<file path="src/rtl/led_anim_pkg.sv">
// led_anim_pkg: shared widths, LED blank word and sequencer state encoding
package led_anim_pkg;
    localparam int FRAME_W = 7;
    localparam int LED_W = 7;
    localparam int SPD_W = 2;
    localparam logic [LED_W-1:0] LED_OFF = 7'b1111111;
    typedef enum logic [1:0] {IDLE, RUN, PAUSE, DONE} state_t;
endpackage

</file>
<file path="src/rtl/led_tick_gen.sv">
// led_tick_gen: programmable prescale divider producing one frame tick per PRESCALE<<speed enabled cycles
module led_tick_gen
    import led_anim_pkg::*;
#(
    parameter int PRESCALE = 50000
) (
    input  logic             clk,
    input  logic             rst,
    input  logic             en,
    input  logic             clr,
    input  logic [SPD_W-1:0] speed,
    output logic             tick
);
    localparam int PRE_W = $clog2(PRESCALE);
    localparam int CNT_W = PRE_W + 3;

    logic [CNT_W-1:0] r_cnt;
    logic [CNT_W-1:0] w_term;

    // terminal is recomputed every cycle so a speed change applies at once;
    // a count already past a shorter terminal ticks and wraps immediately
    assign w_term = CNT_W'((PRESCALE << speed) - 1);
    assign tick   = en && !clr && (r_cnt >= w_term);

    // divider: clear wins over enable, wrap to zero on tick
    always_ff @(posedge clk) begin
        if (rst || clr)
            r_cnt <= '0;
        else if (en)
            r_cnt <= tick ? '0 : r_cnt + 1'b1;
    end
endmodule

</file>
<file path="src/rtl/led_anim_seq.sv">
// led_anim_seq: LED animation frame sequencer (play/pause/stop/loop/one-shot).
// Optional ping-pong playback is enabled by defining LED_ANIM_PINGPONG_EN.
module led_anim_seq
    import led_anim_pkg::*;
#(
    parameter int PRESCALE   = 50000,
    parameter int NUM_PAT    = 16,
    parameter int PAT_W      = 4,
    parameter int LAST_FRAME = 127
) (
    input  logic               clk,
    input  logic               rst,
    input  logic               start,
    input  logic               stop,
    input  logic               pause,
    input  logic               loop_en,
`ifdef LED_ANIM_PINGPONG_EN
    input  logic               pingpong,
`endif
    input  logic [SPD_W-1:0]   speed,
    input  logic [PAT_W-1:0]   pat_sel,
    input  logic [LED_W-1:0]   rom_data,
    output logic [FRAME_W-1:0] frame_idx,
    output logic [PAT_W-1:0]   pat_idx,
    output logic [LED_W-1:0]   led_n,
    output logic               busy,
    output logic               done
);
    localparam logic [FRAME_W-1:0] LAST = FRAME_W'(LAST_FRAME);

    state_t             r_state;
    logic [FRAME_W-1:0] r_frame;
    logic [PAT_W-1:0]   r_pat;
    logic [LED_W-1:0]   r_led;
    logic               r_busy;
    logic               r_done;
`ifdef LED_ANIM_PINGPONG_EN
    logic               r_dir;
`endif
    logic               w_en;
    logic               w_clr;
    logic               w_tick;
    logic [PAT_W-1:0]   w_pat;

    // divider runs only while playing and no higher-priority control is active
    assign w_en  = (r_state == RUN) && !pause && !stop && !start;
    assign w_clr = stop || start;
    // out-of-range selections fall back to pattern 0
    assign w_pat = (int'(pat_sel) < NUM_PAT) ? pat_sel : '0;

    led_tick_gen #(.PRESCALE(PRESCALE)) u_tick (
        .clk  (clk),
        .rst  (rst),
        .en   (w_en),
        .clr  (w_clr),
        .speed(speed),
        .tick (w_tick)
    );

    // playback FSM with registered frame, pattern, LED, busy and done outputs
    always_ff @(posedge clk) begin
        if (rst) begin
            r_state <= IDLE;
            r_frame <= '0;
            r_pat   <= '0;
            r_led   <= LED_OFF;
            r_busy  <= 1'b0;
            r_done  <= 1'b0;
`ifdef LED_ANIM_PINGPONG_EN
            r_dir   <= 1'b0;
`endif
        end else begin
            r_done <= 1'b0;
            r_led  <= (stop || r_state == IDLE) ? LED_OFF : rom_data;
            if (stop) begin
                r_state <= IDLE;
                r_frame <= '0;
                r_busy  <= 1'b0;
`ifdef LED_ANIM_PINGPONG_EN
                r_dir   <= 1'b0;
`endif
            end else if (start) begin
                r_state <= RUN;
                r_frame <= '0;
                r_pat   <= w_pat;
                r_busy  <= 1'b1;
`ifdef LED_ANIM_PINGPONG_EN
                r_dir   <= 1'b0;
`endif
            end else if (r_state == RUN && pause) begin
                r_state <= PAUSE;
            end else if (r_state == PAUSE && !pause) begin
                r_state <= RUN;
            end else if (w_tick) begin
`ifdef LED_ANIM_PINGPONG_EN
                if (r_dir) begin
                    if (r_frame != '0)
                        r_frame <= r_frame - 1'b1;
                    if (r_frame <= FRAME_W'(1))
                        r_dir <= 1'b0;
                    if (r_frame == FRAME_W'(1) && !loop_en) begin
                        r_state <= DONE;
                        r_busy  <= 1'b0;
                        r_done  <= 1'b1;
                    end
                end else if (r_frame == LAST && pingpong) begin
                    r_dir   <= 1'b1;
                    r_frame <= LAST - 1'b1;
                end else
`endif
                if (r_frame != LAST)
                    r_frame <= r_frame + 1'b1;
                else if (loop_en)
                    r_frame <= '0;
                else begin
                    r_state <= DONE;
                    r_busy  <= 1'b0;
                    r_done  <= 1'b1;
                end
            end
        end
    end

    assign frame_idx = r_frame;
    assign pat_idx   = r_pat;
    assign led_n     = r_led;
    assign busy      = r_busy;
    assign done      = r_done;
endmodule

</file>
<file path="config.mk">
export PLATFORM = ihp-sg13g2
export DESIGN_NAME = led_anim_seq
export DESIGN_NICKNAME = d
export VERILOG_FILES = /design/src/rtl/led_anim_pkg.sv /design/src/rtl/led_tick_gen.sv /design/src/rtl/led_anim_seq.sv
export SDC_FILE = /design/constraint.sdc
export NUM_CORES = 1
export LEC_CHECK = 0
export BUFFER_PORTS_ARGS = -buffer_cell sg13g2_buf_2
export CORE_MARGIN = 25
export CORE_UTILIZATION = 50
export CTS_BUF_LIST = sg13g2_buf_2 sg13g2_buf_4 sg13g2_buf_8
export CTS_CLUSTER_SIZE = 5
export DETAILED_ROUTE_END_ITERATION = 10
export GPL_TIMING_DRIVEN = 0
export PLACE_DENSITY_LB_ADDON = 0.25
export SLEW_MARGIN = 30
export SYNTH_ARGS = -nofsm -noshare
export SYNTH_HDL_FRONTEND = slang
export SYNTH_HIERARCHICAL = 1
export SYNTH_SLANG_ARGS = --single-unit
</file>
<file path="constraint.sdc">
create_clock -name clk -period 2.7 [get_ports clk]
set_clock_uncertainty 0.15 [all_clocks]
set_input_delay 0.27 -clock clk [delete_from_list [all_inputs] [get_ports clk]]
set_output_delay 0.27 -clock clk [all_outputs]
set_load 0.02 [all_outputs]
</file>
==> results of run 1 <==
-- path summary, 6_finish.rpt --
path	slack (ps)	to	cells after the start	startpoint
min reg2reg	160	pat_idx[1]$_SDFFE_PP0P_	2	pat_idx[1]$_SDFFE_PP0P_
max	400	frame_idx[6]$_SDFFE_PP0P_	13	r_state[0]$_SDFFE_PP0P_
max reg2reg	400	frame_idx[6]$_SDFFE_PP0P_	13	r_state[0]$_SDFFE_PP0P_
min	40	led_n[6]$_SDFF_PP1_	2	rom_data[6]
-- kinds of logic (layout without fill, tap and decap cells) --
| kind of cell | Yosys count | after routing | share of synthesized area [%] |
|---|---|---|---|
| muxes | 4 | 4 | 1.70 |
| AOI/OAI and AO/OA | 52 | 52 | 12.6 |
| and+or+nand+nor | 126 | 126 | 26.9 |
| DFF | 41 | 41 | 47.0 |
| other | 2 | 41 | 0.339 |
| xor gates and xnor gates | 17 | 17 | 5.77 |
| buffers and inverters | 28 | 86 | 5.73 |
-- report_power, final --
part	total (mW)	internal [mW]	switching, mW
Combinational	0.0551	0.0242	0.0309
Clock	0.278	0.130	0.147
Sequential	0.812	0.810	0.00183
Total	1.15	0.965	0.180
-- through the flow --
step	hold slack (ps)	power [mW]	util, %	cells	cell area [um^2]
floorplan	145	0.856	-	309	4560
global placement	143	0.876	59.0	347	4900
detailed placement	150	0.877	59.3	351	4930
CTS	32.3	1.16	61.3	367	5100
global route	19.2	1.19	61.3	367	5100
finish	43.5	1.15	61.3	367	5100
-- cell usage after synthesis (all sizes together) --
library cell	instances	area share (%)
a21o	5	1.5
a21oi	21	4.5
a221oi	7	2.4
a22oi	6	1.5
and2	6	1.3
and3	4	1.2
and4	5	1.7
buf	9	3.3
dfrbpq	41	47
inv	19	2.4
mux2	4	1.7
nand2	22	3.8
nand2b	13	2.8
nand3	5	1.1
nand3b	3	0.89
nand4	6	1.5
nor2	30	5.2
nor2b	13	3.0
nor3	9	2.1
o21ai	13	2.8
or2	8	1.7
or4	2	0.68
tiehi	2	0.34
xnor2	8	2.7
xor2	9	3.1
-- cells in the final DEF, fill, tap and decap left out, types with 5 or more instances in the layout --
cell type	Yosys	final
buf_2	3	41
dfrbpq_1	41	41
tiehi	2	41
nor2_1	29	29
inv_1	19	26
nand2_1	21	21
a21oi_1	21	21
nand2b_1	13	13
o21ai_1	13	13
buf_4	3	12
nor2b_1	10	10
xor2_1	9	9
or2_1	8	8
nor3_1	8	8
xnor2_1	8	8
a221oi_1	7	7
and2_1	6	6
a22oi_1	6	6
nand4_1	6	6
nand3_1	5	5
a21o_1	5	5
-- area by class of cell --
cell class | count | share of cell area (%)
Buffer | 9 | 2.77
Clock buffer | 9 | 2.56
Clock inverter | 7 | 0.747
Inverter | 19 | 2.03
Multi-Input combinational cell | 199 | 39.4
Sequential cell | 41 | 39.4
Tie cell | 41 | 5.83
Timing Repair Buffer | 42 | 7.33
-- metal layers --
metal | global-route usage, % | part of all wire (%) | up-vias | routed length, um
Metal1 | - | - | 1094 | -
Metal2 | 15.3 | 61 | 841 | 4480
Metal3 | 7.00 | 37 | 28 | 2720
Metal4 | 0.0466 | 1.5 | 0 | 107
Metal5 | 0 | 0 | - | 0
-- state kept, by name (all words and copies together), names as in the netlist --
register,flops
busy,1
done,1
frame_idx,7
led_n,7
pat_idx,4
r_state,2
u_tick/r_cnt,19
-- critical path, cell delays in order, from the launching register on --
cell and delay, ps:
dfrbpq_1 250, nand2b_1 100, nor3_1 240, nand2b_1 140
a21o_1 140, nor3_1 150, a221oi_1 160, inv_1 90
nor2b_1 110, a22oi_1 150, buf_4 120, buf_1 140
nand3b_1 130, a21oi_1 100
==> results.json, run 1 <==
{
  "grt_max_degree": 9,
  "overflow": 0,
  "htreeDepth": 3,
  "synth_area_mm2": 0.00428,
  "area_growth_pct": 19.3,
  "tapcell.inserted": 0,
  "required_ps": 2650,
  "finalMaxSlewViolations": 0,
  "power.density_mw_per_mm2": 224,
  "drtIter0Drc": 108,
  "path_class": "reg2reg",
  "slew_headroom_pct": 88.7,
  "dr.pass1.iters": 4,
  "cp.arrival_ps": 2250,
  "setup_viol": 0,
  "antenna_found_initial": 0,
  "hold_violations": 0,
  "post-cts-setup-buffers": 0,
  "period_needed_ps": 2300,
  "via_per_inst": 5.35,
  "ir_drop_uv": 1390,
  "yosysSeqAreaShare_pct": 47.0,
  "syn_avg_cell_area_um2": 15.8,
  "clk_pin_slew_ps": 50,
  "ys_ff_latch": 41,
  "max_freq_mhz": 434,
  "cp_max_fo": 8,
  "cts.sinks": 41,
  "yosysUniqueCellTypes": 33,
  "drc": 0,
  "p_leak_nw": 219,
  "die_h_um": 142,
  "root_buffer": "buf_4",
  "cp-start-kind": "flop",
  "post_cts_resized": 0,
  "clk_latency_ps": 230,
  "rows": 24,
  "nets": 381,
  "cap_violations": 0,
  "cts_tree": "done",
  "hpwlAfterDp_um": 5770,
  "hold_buffers": 0,
  "gp_congestion": 0.466,
  "drt_wl_total_um": 7310,
  "postRouteAntennaNets": 0,
  "worst_hold_path_type": "in2reg",
  "seqCellArea_mm2": 0.00201,
  "multi_input_area_mm2": 0.00201,
  "vias": 1963,
  "grt_pass1_vias": 2023,
  "numPortBuffers": 38,
  "drv_fanout": 0,
  "yosys_warnings": 4,
  "place_ws_ps": 162,
  "drive_gt1_share_pct": 17.7,
  "start_util_pct": 51.4,
  "fillCellCount": 457,
  "cts_inserted_buffers": 9,
  "design.core.area_mm2": 0.00832,
  "end_kind": "flop",
  "status": "complete, no violations",
  "fin_crit_sh_pct": 85.2,
  "rsz0062_at_grt": "no",
  "fin_ws_ps": 398,
  "setup_tns_ps": 0,
  "fp.dieW_um": 142,
  "num_antenna_cells": 0,
  "grt_pass1_wl_um": 12100,
  "ios": 39,
  "postSynthCellCount": 270,
  "dieArea_mm2": 0.0203,
  "tightest_slew_ps": 283,
  "ctsLongestPathBuffers": 2,
  "wl_per_cell_um": 19.9,
  "grt_usage_pct": 5.33
}
Note: power is estimated with default switching activity, not from simulation.
==> inputs of run 2 (changes only) <==
==> constraint.sdc (replaced) <==
create_clock -name clk -period 2.5 [get_ports clk]
set_clock_uncertainty 0.15 [all_clocks]
set_input_delay 0.25 -clock clk [delete_from_list [all_inputs] [get_ports clk]]
set_output_delay 0.25 -clock clk [all_outputs]
set_load 0.02 [all_outputs]
==> run 2 against run 1 <==
Against the previous run:
- flip-flop and latch count is the same
- global-route usage is the same
- first-iteration DRC count grew 7.4%
- clock-buffer cell count is the same
- highest routed layer unchanged
- combinational power grew 10%
- total power grew 8.0%
- die area is the same
- non-clock buffer count grew 1
- sequential power grew 8.0%
- wire length grew 0.37%
- worst setup slack lost 180 ps
- core utilization grew 0.28 points
==> results.json, run 2 (same netlist as run 1, synthesis figures left out) <==
{
  "start_util_pct": 51.4,
  "cp_max_fo": 8,
  "ff2ff_path_depth": 13,
  "vias": 1971,
  "power.density_mw_per_mm2": 241,
  "grt_usage_pct": 5.33,
  "max_stage_delay_ps": 230,
  "die_h_um": 142,
  "finalMaxSlewViolations": 0,
  "drive_gt1_share_pct": 17.9,
  "use_metal2_pct": 15.3,
  "dieArea_mm2": 0.0203,
  "path_class": "in2reg",
  "area_growth_pct": 19.9,
  "end_kind": "flop",
  "r2r-start": "r_state[0]$_SDFFE_PP0P_",
  "cts_inserted_buffers": 9,
  "grt.metal4_usage_pct": 0.0466,
  "worstSetupEndpoint": "frame_idx[6]$_SDFFE_PP0P_",
  "status": "complete, no violations",
  "ir_drop_uv": 1500,
  "setup_tns_ps": 0,
  "max_freq_mhz": 439,
  "metal3_usage_pct": 7.00,
  "drv_fanout": 0,
  "root_buffer": "buf_4",
  "design.core.area_mm2": 0.00832,
  "ios": 39,
  "slowest_stage": "a221oi_1",
  "drc": 0,
  "hpwlAfterDp_um": 5770,
  "fp.dieW_um": 142,
  "timing.hold.ws_ps": 23.8,
  "critPathLaunch": "speed[0]",
  "largest_reg_flops": 19,
  "numPortBuffers": 38,
  "tightest_slew_ps": 284,
  "cts.sinks": 41,
  "regMostFlops": "u_tick/r_cnt",
  "grt_max_degree": 9,
  "worst_hold_path_type": "in2reg",
  "post-cts-setup-buffers": 0,
  "cap_violations": 0,
  "drtIter0Drc": 116,
  "drt_wl_total_um": 7330,
  "rsz0062_at_grt": "no",
  "wl_per_cell_um": 19.9,
  "nets": 382,
  "required_ps": 2450,
  "report.power.total_mw": 1.24,
  "r2r-end": "frame_idx[6]$_SDFFE_PP0P_",
  "htreeDepth": 3,
  "hold_violations": 0,
  "final_cell_mix": "buf_2 (41), dfrbpq_1 (41), tiehi (41), nor2_1 (29), inv_1 (26)",
  "cts_tree": "done",
  "via_per_inst": 5.36,
  "grt-busiest-layer": "Metal2",
  "overflow": 0,
  "slew_headroom_pct": 88.7,
  "antenna_found_initial": 0,
  "dr.pass1.iters": 4,
  "rows": 24,
  "grt_pass1_wl_um": 12100,
  "num_antenna_cells": 0,
  "setup_viol": 0,
  "crit_chain": "buf_2 -> buf_8 -> buf_1 -> nor2b_2 -> a22oi_1 -> a221oi_1 -> nor3_1 -> a221oi_1 -> inv_1 -> nor2b_1 -> a22oi_1 -> buf_4 -> buf_1 -> o21ai_1 -> a21oi_1",
  "ff2ff_setup_slack_ps": 310,
  "grt_pass1_vias": 2023,
  "cp.arrival_ps": 2230,
  "period_needed_ps": 2280,
  "cp-start-kind": "input port",
  "ctsLongestPathBuffers": 2,
  "clk_pin_slew_ps": 50,
  "tapcell.inserted": 0,
  "gp_congestion": 0.466,
  "p_leak_nw": 219,
  "clk_latency_ps": 230,
  "fin_crit_sh_pct": 91.2,
  "postRouteAntennaNets": 0
}
[run 2: changes by cell type in the layout (fill, tap and decap cells not counted), sizes merged]
cell	delta
dlygate4sd3	+1
[run 2: worst min path at each step]
stage,to,depth (start not counted),slack (ps),startpoint
3_3_place_gp,pat_idx[3]$_SDFFE_PP0P_,2,140,pat_idx[3]$_SDFFE_PP0P_
4_1_cts,led_n[0]$_SDFF_PP1_,2,10,rom_data[0]
5_1_grt,led_n[6]$_SDFF_PP1_,2,9,rom_data[6]
3_5_place_dp,pat_idx[2]$_SDFFE_PP0P_,2,150,pat_idx[2]$_SDFFE_PP0P_
6_report,led_n[6]$_SDFF_PP1_,2,20,rom_data[6]
2_1_floorplan,u_tick/r_cnt[4]$_SDFFE_PP0P_,2,140,u_tick/r_cnt[4]$_SDFFE_PP0P_
[run 2: area by class of cell]
type	instances	area, um^2
Sequential cell	41	2010
Inverter	19	103
Clock buffer	9	131
Buffer	9	142
Clock inverter	7	38.1
Tie cell	41	298
Timing Repair Buffer	43	390
Fill cell	452	3190
Multi-Input combinational cell	199	2020
[run 2: stage by stage]
step	util, %	setup WS, ps	instance area (um^2)	cells
floorplan	-	568	4560	309
global placement	59.0	206	4900	347
detailed placement	59.3	-18.5	4930	351
CTS	61.3	178	5100	367
global route	61.6	38.6	5130	368
finish	61.6	221	5130	368
[run 2: routing by layer]
metal	wire (um)	share of wire [%]
Metal4	111	1.5
Metal5	0	0
Metal3	2690	37
Metal2	4530	62
[run 2: repair_timing]
action / 4_1_cts / 5_1_grt
setup endpoints to repair: 0 / 4
gates resized for setup: 0 / 1
endpoints found under the hold margin: 0 / 1
hold buffers: 0 / 1
[run 2: power by group]
group	internal, mW	switching [mW]
combinational	0.0270	0.0336
sequential	0.875	0.00203
clock	0.141	0.158
total	1.04	0.193
[run 2: worst max-delay path: cells and delay by family]
| family | cells | cell delay (ps) |
|---|---|---|
| AND/OR/NAND/NOR | 3 | 340 |
| buffers and inverters | 6 | 750 |
| AO/OA/AOI/OAI | 6 | 870 |
==> inputs of run 3 (changes only) <==
--- a/config.mk
+++ b/config.mk
@@ -7,7 +7,7 @@
 export LEC_CHECK = 0
 export BUFFER_PORTS_ARGS = -buffer_cell sg13g2_buf_2
 export CORE_MARGIN = 25
-export CORE_UTILIZATION = 50
+export CORE_UTILIZATION = 40
 export CTS_BUF_LIST = sg13g2_buf_2 sg13g2_buf_4 sg13g2_buf_8
 export CTS_CLUSTER_SIZE = 5
 export DETAILED_ROUTE_END_ITERATION = 10
==> run 3 against run 2 <==
Against the previous run:
- clock-buffer cell count stayed put
- register-to-register slack barely moved
- first-iteration DRC count down 15%
- non-clock buffer count shrank 1
- highest routed layer unchanged
==> results.json, run 3 (same netlist as run 1, synthesis figures left out) <==
{
  "combPwrFrac_pct": 4.9,
  "required_ps": 2460,
  "die_h_um": 153,
  "drt_wl_total_um": 7470,
  "cts_tree": "done",
  "end_kind": "flop",
  "seqCellArea_mm2": 0.00201,
  "vias": 1990,
  "path_class": "in2reg",
  "fp.dieW_um": 153,
  "period_needed_ps": 2270,
  "num_antenna_cells": 0,
  "dpl-instance-area_mm2": 0.00493,
  "dieArea_mm2": 0.0235,
  "setup_tns_ps": 0,
  "status": "complete, no violations",
  "overflow": 0,
  "grt_pass1_vias": 2033,
  "ctsLongestPathBuffers": 2,
  "drc": 0,
  "final_cells": 367,
  "nets": 381,
  "hpwlAfterDp_um": 5850,
  "cp.buffers_inverters": 6,
  "p_int_mw": 1.04,
  "postRouteAntennaNets": 0,
  "gp_congestion": 0.527,
  "cts.sinks": 41,
  "power.density_mw_per_mm2": 242,
  "clk_latency_ps": 230,
  "drive_gt1_share_pct": 18.0,
  "fin_util_pct": 50.6,
  "cp_num_cells": 15,
  "netSwitchingFraction_pct": 15.5,
  "cp_max_fo": 8,
  "dr.pass1.iters": 4,
  "cts_inserted_buffers": 9,
  "grt_pass1_wl_um": 12200,
  "max_stage_delay_ps": 240,
  "rows": 26,
  "drv_fanout": 0,
  "cp.arrival_ps": 2240,
  "fin_crit_sh_pct": 91.0,
  "area_growth_pct": 19.5,
  "ff2ff_path_depth": 13,
  "tightest_slew_ps": 272,
  "power_frac_clock_pct": 24.0,
  "seqPwrFrac_pct": 71.1,
  "antenna_found_initial": 0,
  "rsz0062_at_grt": "no",
  "clk_pin_slew_ps": 40,
  "ios": 39,
  "critPathTopFamily": "buffers and inverters",
  "hold_violations": 0,
  "finalMaxSlewViolations": 0,
  "slowest_stage": "a221oi_1",
  "largest_reg_flops": 19,
  "grt_usage_pct": 4.52,
  "fillCellCount": 615,
  "crit_chain": "buf_2 -> buf_8 -> buf_1 -> nor2b_2 -> a22oi_1 -> a221oi_1 -> nor3_1 -> a221oi_1 -> inv_1 -> nor2b_1 -> a22oi_1 -> buf_4 -> buf_1 -> nor2b_1 -> nor3_2",
  "hold_depth": 2,
  "drtIter0Drc": 99,
  "worst_hold_path_type": "in2reg",
  "htreeDepth": 3,
  "setup_viol": 0,
  "cp-start-kind": "input port",
  "grt_max_degree": 9,
  "numPortBuffers": 38,
  "ir_drop_uv": 4130,
  "final_cell_area_mm2": 0.00511,
  "p_leak_nw": 329,
  "cap_violations": 0,
  "tapcell.inserted": 0,
  "max_freq_mhz": 440,
  "design.core.area_mm2": 0.0101,
  "p_sw_mw": 0.192,
  "wl_per_cell_um": 20.4,
  "root_buffer": "buf_4",
  "regMostFlops": "u_tick/r_cnt",
  "multi_input_area_mm2": 0.00202,
  "start_util_pct": 42.4,
  "dp.cells": 351,
  "via_per_inst": 5.42,
  "final_cell_mix": "buf_2 (41), dfrbpq_1 (41), tiehi (41), nor2_1 (29), inv_1 (26)",
  "slew_headroom_pct": 89.1
}
==> run 3: per-layer routing <==
| metal | GRT usage (%) | vias up | share of wire (%) | wire, um |
|---|---|---|---|---|
| Metal1 | - | 1098 | - | - |
| Metal2 | 11.5 | 867 | 55 | 4130 |
| Metal3 | 7.04 | 25 | 44 | 3260 |
| Metal4 | 0 | 0 | 1.1 | 84 |
| Metal5 | 0 | - | 0 | 0 |
==> run 3: final cells by class <==
class	count	area share [%]
sequential	41	39.3
clock inverter	7	0.746
tie	41	5.82
inverter	19	2.02
timing repair buffer	42	7.32
clock buffer	9	2.56
multi-input combinational	199	39.5
buffer	9	2.77
==> run 3: worst paths after layout <==
kind	startpoint	slack, ps	to
hold reg to reg	pat_idx[0]$_SDFFE_PP0P_	160	pat_idx[0]$_SDFFE_PP0P_
hold / removal	rom_data[5]	30	led_n[5]$_SDFF_PP1_
setup reg to reg	r_state[0]$_SDFFE_PP0P_	300	frame_idx[2]$_SDFFE_PP0P_
setup / recovery	speed[0]	230	frame_idx[2]$_SDFFE_PP0P_
==> run 3: what timing repair did <==
action                     4_1_cts  5_1_grt
setup endpoints to repair        0        6
gates resized for setup          0        1
setup buffers                    0        0
hold endpoints to repair         0        0
hold buffers                     0        0
==> run 3: through the flow <==
stage / setup WS (ps) / total power [mW] / hold slack (ps)
floorplan: 568 / 0.925 / 145
finish: 225 / 1.23 / 32.3
global placement: 162 / 0.946 / 144
global route: 33.7 / 1.28 / 7.28
CTS: 170 / 1.25 / 18.3
detailed placement: 0.00200 / 0.948 / 152
==> run 3: power groups by stage <==
stage	registers, mW	clock network [mW]	logic [mW]
detailed placement	0.889	0	0.0592
global placement	0.889	0	0.0575
floorplan	0.891	0	0.0333
global route	0.876	0.338	0.0673
finish	0.878	0.296	0.0603
CTS	0.877	0.309	0.0594
